===== config.mk =====
export PLATFORM = asap7
export DESIGN_NAME = rf_wb_stage
export DESIGN_NICKNAME = d
export VERILOG_FILES = /design/src/rtl/rf_wb_stage_pkg.sv /design/src/rtl/wb_src_sel.sv /design/src/rtl/rf_wb_stage.sv
export SDC_FILE = /design/constraint.sdc
export NUM_CORES = 1
export LEC_CHECK = 0
export ABC_AREA = 1
export BUFFER_PORTS_ARGS = -buffer_cell BUFx2_ASAP7_75t_R
export CAP_MARGIN = 20
export CORE_MARGIN = 1
export CORE_UTILIZATION = 29
export CORNER = TC
export DETAILED_ROUTE_END_ITERATION = 10
export PLACE_DENSITY = 0.52
export SYNTH_ARGS = -nofsm -noshare
export SYNTH_HDL_FRONTEND = slang
export SYNTH_SLANG_ARGS = --single-unit

===== constraint.sdc =====
# times in ps, capacitances in fF
create_clock -name clk -period 300 [get_ports clk]
set_clock_uncertainty 10 [all_clocks]
set_input_delay 60 -clock clk [delete_from_list [all_inputs] [get_ports clk]]
set_output_delay 60 -clock clk [all_outputs]
set_load 3 [all_outputs]

===== src/rtl/rf_wb_stage_pkg.sv =====
// Shared types and constants for the register-file write-back stage.
// Defines the FSM state encoding and the default source-index map.
package rf_wb_stage_pkg;

    typedef enum logic [0:0] {
        WB_IDLE     = 1'b0,
        WB_WAIT_MEM = 1'b1
    } wb_state_t;

    localparam int unsigned WB_SRC_IMM = 32'd0;
    localparam int unsigned WB_SRC_R0  = 32'd1;
    localparam int unsigned WB_SRC_ALU = 32'd2;
    localparam int unsigned WB_SRC_MEM = 32'd3;

    localparam int unsigned WB_NUM_SRC_DEFAULT = 32'd4;

endpackage


===== src/rtl/wb_src_sel.sv =====
// Combinational indexed select from a packed source bus, plus an in-range flag.
// An out-of-range select yields zero data and in_range_o = 0.
module wb_src_sel #(
    parameter int DATA_WIDTH = 8,
    parameter int NUM_SRC    = 4,
    parameter int SEL_WIDTH  = 2
) (
    input  logic [NUM_SRC*DATA_WIDTH-1:0] src_data_i,
    input  logic [SEL_WIDTH-1:0]          sel_i,
    output logic [DATA_WIDTH-1:0]         data_o,
    output logic                          in_range_o
);

    // AND-OR mux: at most one source matches, so OR-ing masked slices selects it.
    always_comb begin
        data_o     = {DATA_WIDTH{1'b0}};
        in_range_o = 1'b0;
        for (int i = 0; i < NUM_SRC; i++) begin
            data_o     = data_o | ({DATA_WIDTH{sel_i == SEL_WIDTH'(i)}}
                                   & src_data_i[i*DATA_WIDTH +: DATA_WIDTH]);
            in_range_o = in_range_o | (sel_i == SEL_WIDTH'(i));
        end
    end

endmodule


===== src/rtl/rf_wb_stage.sv =====
// Register-file write-back stage: selects a source, registers data/address and
// issues a one-cycle write strobe, waiting in WB_WAIT_MEM for late memory data.
module rf_wb_stage
    import rf_wb_stage_pkg::*;
#(
    parameter int DATA_WIDTH  = 8,
    parameter int NUM_SRC     = 4,
    parameter int RADDR_WIDTH = 2,
    parameter int MEM_SRC_IDX = WB_SRC_MEM
) (
    input  logic                                     clk,
    input  logic                                     rst_n,
    input  logic                                     flush,
    input  logic                                     req_valid,
    output logic                                     req_ready,
    input  logic [((NUM_SRC > 1) ? $clog2(NUM_SRC) : 1)-1:0] req_src,
    input  logic [RADDR_WIDTH-1:0]                   req_rd,
    input  logic [NUM_SRC*DATA_WIDTH-1:0]            src_data,
    input  logic                                     mem_valid,
    output logic                                     rf_we,
    output logic [RADDR_WIDTH-1:0]                   rf_waddr,
    output logic [DATA_WIDTH-1:0]                    rf_wdata,
    output logic                                     illegal_src,
    output logic                                     busy
);

    localparam int SEL_WIDTH = (NUM_SRC > 1) ? $clog2(NUM_SRC) : 1;

    wb_state_t               state_q, state_d;
    logic                    rf_we_q, rf_we_d;
    logic [RADDR_WIDTH-1:0]  rf_waddr_q, rf_waddr_d;
    logic [DATA_WIDTH-1:0]   rf_wdata_q, rf_wdata_d;
    logic                    illegal_q, illegal_d;
    logic [RADDR_WIDTH-1:0]  pend_rd_q, pend_rd_d;

    logic [DATA_WIDTH-1:0]   sel_data_s;
    logic                    sel_in_range_s;
    logic [DATA_WIDTH-1:0]   mem_data_s;
    logic                    accept_s;
    logic                    is_mem_src_s;

    wb_src_sel #(
        .DATA_WIDTH (DATA_WIDTH),
        .NUM_SRC    (NUM_SRC),
        .SEL_WIDTH  (SEL_WIDTH)
    ) u_src_sel (
        .src_data_i (src_data),
        .sel_i      (req_src),
        .data_o     (sel_data_s),
        .in_range_o (sel_in_range_s)
    );

    // The memory slot is read directly: in WB_WAIT_MEM req_src no longer names it.
    assign mem_data_s   = src_data[MEM_SRC_IDX*DATA_WIDTH +: DATA_WIDTH];
    assign is_mem_src_s = (req_src == SEL_WIDTH'(MEM_SRC_IDX));
    assign req_ready    = (state_q == WB_IDLE);
    assign accept_s     = req_valid & req_ready;

    // Next-state, capture and strobe decode; flush overrides everything else.
    always_comb begin
        state_d    = state_q;
        rf_we_d    = 1'b0;
        rf_waddr_d = rf_waddr_q;
        rf_wdata_d = rf_wdata_q;
        illegal_d  = 1'b0;
        pend_rd_d  = pend_rd_q;
        case (state_q)
            WB_IDLE: begin
                if (flush) begin
                    state_d = WB_IDLE;
                end else if (accept_s) begin
                    if (!sel_in_range_s) begin
                        illegal_d = 1'b1;
                    end else if (is_mem_src_s && !mem_valid) begin
                        pend_rd_d = req_rd;
                        state_d   = WB_WAIT_MEM;
                    end else begin
                        rf_we_d    = 1'b1;
                        rf_waddr_d = req_rd;
                        rf_wdata_d = sel_data_s;
                    end
                end else begin
                    state_d = WB_IDLE;
                end
            end
            WB_WAIT_MEM: begin
                if (flush) begin
                    state_d = WB_IDLE;
                end else if (mem_valid) begin
                    rf_we_d    = 1'b1;
                    rf_waddr_d = pend_rd_q;
                    rf_wdata_d = mem_data_s;
                    state_d    = WB_IDLE;
                end else begin
                    state_d = WB_WAIT_MEM;
                end
            end
            default: begin
                state_d = WB_IDLE;
            end
        endcase
    end

    // State and output registers.
    always_ff @(posedge clk or negedge rst_n) begin
        if (!rst_n) begin
            state_q    <= WB_IDLE;
            rf_we_q    <= 1'b0;
            rf_waddr_q <= {RADDR_WIDTH{1'b0}};
            rf_wdata_q <= {DATA_WIDTH{1'b0}};
            illegal_q  <= 1'b0;
            pend_rd_q  <= {RADDR_WIDTH{1'b0}};
        end else begin
            state_q    <= state_d;
            rf_we_q    <= rf_we_d;
            rf_waddr_q <= rf_waddr_d;
            rf_wdata_q <= rf_wdata_d;
            illegal_q  <= illegal_d;
            pend_rd_q  <= pend_rd_d;
        end
    end

    assign rf_we       = rf_we_q;
    assign rf_waddr    = rf_waddr_q;
    assign rf_wdata    = rf_wdata_q;
    assign illegal_src = illegal_q;
    assign busy        = (state_q == WB_WAIT_MEM);

endmodule


==> results of run 1 <==
-- sequential cells by signal, summed over array words and instances (netlist names) --
| signal | cells |
|---|---|
| rf_wdata | 8 |
| pend_rd_q | 2 |
| rf_waddr | 2 |
| busy | 1 |
| rf_we | 1 |
-- layer usage --
metal / vias up / track usage, % / part of all wire (%)
M1: 597 / - / -
M2: 708 / 10.6 / 37
M3: 74 / 10.2 / 48
M4: 24 / 2.23 / 8.8
M5: 0 / 2.33 / 4.9
M6: 0 / 0 / 0
M7: - / 0 / 0
-- layout make-up --
class	instances	area [sq um]	share of cell area [%]
inverter	25	1.14	4.65
tap	58	1.69	6.92
multi-input combinational	99	11.0	44.8
timing repair buffer	58	4.30	17.6
sequential	14	5.31	21.7
clock buffer	4	0.394	1.61
tie	15	0.656	2.68
-- placed cells by master, fill, tap and decap left out --
cell type	n
BUFx3	5
BUFx2	56
NOR2x2	1
INVx1	22
NAND2x1	20
NAND3x2	1
AND2x2	1
OR3x1	1
NOR2x1	5
TIEHIx1	14
OAI21x1	9
INVx2	3
AO21x1	4
BUFx8	1
AOI21x1	39
NAND2x2	1
DFFASRHQNx1	14
NAND3x1	8
AND3x1	9
TIELOx1	1
-- power groups by stage --
stage,combinational [mW],clock [mW],sequential (mW)
floorplan,0.0529,0,0.0666
global placement,0.0767,0,0.0672
detailed placement,0.0770,0,0.0673
CTS,0.0770,0.0405,0.0658
global route,0.0806,0.0426,0.0663
finish,0.0757,0.0402,0.0657
-- worst max path at each step --
stage | startpoint | endpoint | slack, ps | cells after the start
6_report | busy | req_ready | 30 | 2
5_1_grt | busy | req_ready | 22 | 2
4_1_cts | busy | req_ready | 29 | 2
3_5_place_dp | mem_valid | rf_waddr[0] | 43 | 5
3_3_place_gp | mem_valid | rf_waddr[1] | 46 | 5
2_1_floorplan | busy | rf_waddr[0] | 57 | 6
-- Yosys cell counts, types with 3 or more instances --
cell type,instances
AO21x1,4
INVx1,22
NOR2x1,5
OAI21x1,9
NAND3x1,8
AND3x1,9
DFFASRHQNx1,14
BUFx2,4
NAND2x1,20
AOI21x1,39
INVx2,3
-- per-stage QoR --
step                cells  area, sq um  hold slack (ps)  power (mW)  setup slack, ps
floorplan             160         18.9             28.8       0.119             56.6
global placement      269         24.1             48.3       0.144             46.4
detailed placement    269         24.1             48.6       0.144             42.6
CTS                   273         24.5             7.02       0.183             28.5
global route          273         24.5             6.95       0.189             21.7
finish                273         24.5             6.52       0.182             29.7
-- logic make-up after synthesis --
family,Yosys count,synth area share (%)
buf+inv,32,10.5
flops,14,29.0
other cells,2,0.478
simple gates,47,27.4
compound gates,52,32.5
==> impl_metrics.ini, run 1 <==
[status]
status = complete, no violations

[clock_tree]
cts.path.max_buffers = 2
cts_root_buf = BUFx2
tritoncts = built
cts.sinks = 14
clk_latency_ps = 42
cts-resized-gates = 0
postCtsSetupBuffers = 0
cts_made_buffers = 3
clkTransAtPathRegs_ps = 28
holdBufCountCts = 0
htree_levels = 1

[pwr]
pwr-share-comb_pct = 41.7
p_sw_uw = 69.6
internal-power_uw = 112
clockPowerShare_pct = 22.2
p_leak_nw = 16.6
p_seq_share_pct = 36.1
swShare_pct = 38.3
powerDensity_nw_per_um2 = 7430
vdd_drop_max_v = 0.00124

[worst_setup_path]
start_kind = register
crit_family = flip-flops
crit_buf_inv = 2
crit_type = register to output pin
cpPeakStageDelay_ps = 87
cp-end-kind = output pin
timing.rr.start = busy
rr_endpoint = rf_waddr[0]
path_max_fanout = 8
arrival_ps = 200
reg2regPathDepth = 5
reg2reg_setup_slack_ps = 55
cp_cell_sequence = BUFx3 -> BUFx2
critical_path_required_ps = 230
slowest_stage = DFFASRHQNx1

[global_route]
grt_pass1_vias = 1485
grt_pass1_wl_um = 656
overflow = 0
grt_max_degree = 15
grtUsageTotal_pct = 5.20

[synthesis]
synth_top_cell_by_area = DFFASRHQNx1
synth_cell_types = 21
post_synth_inst_count = 147
ys.flop_type = DFFASRHQNx1
synthArstFlopShare_pct = 100
synth_area_sq_um = 18.3
synth_top_area_share_pct = 29.0
ys_seq_area_share_pct = 29.0
yosys-top-cells-area = DFFASRHQNx1, AOI21x1, NAND2x1, NAND3x1, OAI21x1
syn_avg_cell_area_sq_um = 0.124
ys_ff_latch = 14
ys_warn_count = 1

[drt]
vias = 1403
dr.pass1.iters = 2
drt-initial-drc-count = 8
wl_m4_um = 34
ant_nets = 0
m2_length_um = 145
post_drt_wl_per_cell_um = 1.42
viasPerCell = 5.14
wl_m3_um = 187
wl_um = 387
drc = 0

[run]
drv_cap = 0

[timing]
finalCritPeriodShare_pct = 90.1
clock.fmax_mhz = 3700
rsz0062_at_grt = false
hold_viol_final = 0
tightest_slew_ps = 121
setup_viol = 0
fin_tns_setup_ps = 0
slew_violations = 0
relSlewSlack_pct = 62.3
min_period_ps = 270

[finish]
area_delta_synth_final_pct = 33.7
fin_util_pct = 39.6
drive_gt1_share_pct = 32.1
diodes = 0
fillers = 373
fin_nets = 257

[die]
num_rows = 29
fp.dieArea_sq_um = 98.8
die_h_um = 9.94
dieWidth_um = 9.94
initial_core_util_pct = 29.6
core-area_sq_um = 61.7
ios = 55

[hold_path]
hp-class = primary input to async pin

[placed_design]
portBuffers = 53
place_hpwl_um = 338
place.gp.congestion = 0.507
Power figures use the tool's default switching activity.
==> inputs of run 2 (changes only) <==
Settings changed: PLACE_DENSITY 0.52 to 0.5, SLEW_MARGIN from default to 10, SYNTH_HIERARCHICAL from default to 1, SYNTH_MINIMUM_KEEP_SIZE from default to 0.
==> impl_metrics.ini, run 2 <==
[worst_setup_path]
critical_path_required_ps = 316
slowest_stage = DFFASRHQNx1
path_max_fanout = 11
cp-end-kind = register
arrival_ps = 285
start_kind = register
cp_cell_sequence = INVx6 -> AOI21x1 -> NAND2x1 -> OAI21x1 -> NAND2x2
cpPeakStageDelay_ps = 98
crit_type = register to register

[clock_tree]
cts.path.max_buffers = 2
clk_latency_ps = 44
htree_levels = 1
cts-resized-gates = 0
tritoncts = built
holdBufCountCts = 0
cts_made_buffers = 3
cts_root_buf = BUFx2
postCtsSetupBuffers = 0
clkTransAtPathRegs_ps = 28
cts.sinks = 15

[finish]
largest_reg_flops = 8
fin_util_pct = 37.1
fillers = 450
final_common_cell = BUFx2
stdcell_count = 342
fin_nets = 318
area_delta_synth_final_pct = 23.1
diodes = 0
drive_gt1_share_pct = 26.1
final_cell_mix = BUFx2, INVx1, NAND2x1

[timing]
clock.fmax_mhz = 3720
finalCritPeriodShare_pct = 89.5
hold_viol_final = 0
relSlewSlack_pct = 61.8
slew_violations = 0
rsz0062_at_grt = false
min_period_ps = 269
tightest_slew_ps = 122
fin_tns_setup_ps = 0
setup_viol = 0

[synthesis]
post_synth_inst_count = 210
synth_area_sq_um = 24.5
ys.flop_type = DFFASRHQNx1
yosys.cell_count.top_type = INVx1
syn_avg_cell_area_sq_um = 0.117
ys_warn_count = 33
synthArstFlopShare_pct = 100
ys_seq_area_share_pct = 23.2
synth_top_area_share_pct = 23.2
synth_cell_types = 23
yosys-top-cells-area = DFFASRHQNx1, NAND2x1, OAI21x1, NOR3x1, NOR2x1
synth_top_cell_by_area = DFFASRHQNx1
ys_ff_latch = 15
yosys-top-cells-count = INVx1, NAND2x1, NOR2x1

[die]
fp.dieArea_sq_um = 125
dieWidth_um = 11.2
core-area_sq_um = 81.3
initial_core_util_pct = 30.1
ios = 55
num_rows = 33
die_h_um = 11.2

[drt]
vias = 1691
post_drt_wl_per_cell_um = 1.30
ant_nets = 0
drt-initial-drc-count = 18
wl_um = 444
dr.pass1.iters = 2
viasPerCell = 4.94
drc = 0

[global_route]
grt_pass1_wl_um = 741
grt_pass1_vias = 1710
grtUsageTotal_pct = 4.55
overflow = 0
grt_max_degree = 18

[placed_design]
place.gp.congestion = 0.518
dp_cells = 338
place_hpwl_um = 372
portBuffers = 54

[status]
status = complete, no violations

[hold_path]
hp-class = primary input to async pin

[pwr]
p_leak_nw = 18.8
powerDensity_nw_per_um2 = 6270
vdd_drop_max_v = 0.00159

[run]
drv_cap = 0
[run 2: cell count changes after synthesis, moves of 2 or more]
cell     previous run  this run
BUFx2               4         2
INVx1              22        49
NOR3x1              0        17
NOR2x1              5        26
NAND2x1            20        32
BUFx6f              1         5
AOI21x1            39         2
AO21x1              4         1
NAND3x1             8        12
OAI21x1             9        24
[run 2: final timing paths]
path | depth (start not counted) | endpoint | slack (ps) | from
max in group asynchronous | 1 | rf_wdata[7] | 253 | rst_n
min in group clk | 3 | pend_rd_q[1] | 26 | req_rd[1]
worst max register to register | 5 | rf_waddr[0] | 31 | busy
worst max-delay path | 5 | rf_waddr[0] | 31 | busy
worst min register to register | 3 | rf_wdata[3] | 55 | rf_wdata[3]
worst min-delay path | 1 | busy | 6 | rst_n
[run 2: area by class of cell]
cell class	instances	area [sq um]	share of cell area [%]
clock buffer	4	0.292	0.967
inverter	53	2.57	8.51
multi-input combinational	128	14.5	48.0
sequential	15	5.69	18.9
tap	66	1.92	6.38
tie	16	0.700	2.32
timing repair buffer	60	4.52	15.0
[run 2: power breakdown]
group / leakage [nW] / internal, mW / switching (mW) / total [mW]
Sequential: 2.42 / 0.0580 / 0.00366 / 0.0617
Combinational: 16.1 / 0.0357 / 0.0586 / 0.0943
Clock: 0.273 / 0.0136 / 0.0194 / 0.0330
[run 2: critical path, delay by kind of cell, from the launching register on]
kind                   cells  cell delay, ps
buffers and inverters      1              20
and+or+nand+nor            2              76
DFF                        1              98
AOI/OAI and AO/OA          2              41
[run 2: cell families after synthesis]
| family | after synthesis | synth area share (%) |
|---|---|---|
| AND/OR/NAND/NOR | 101 | 46.3 |
| buffers and inverters | 65 | 17.4 |
| AO/OA/AOI/OAI | 27 | 12.7 |
| flip-flops | 15 | 23.2 |
| other | 2 | 0.357 |
[run 2: per-stage QoR]
stage          hold WS, ps  setup WS, ps  total power, mW  instance area, sq um
6_report              5.88          31.4            0.189                  30.2
5_1_grt               6.42          20.1            0.198                  30.2
4_1_cts               8.06          33.1            0.191                  30.2
3_5_place_dp          56.9          27.1            0.159                  29.9
3_3_place_gp          56.8          27.2            0.159                  29.9
2_1_floorplan         28.8          65.1            0.136                  25.1
[run 2: per-layer routing]
metal,GRT usage (%),wire (um)
M7,0,0
M6,0,0
M5,2.02,26
M4,2.14,42
M3,8.50,192
M2,9.66,182
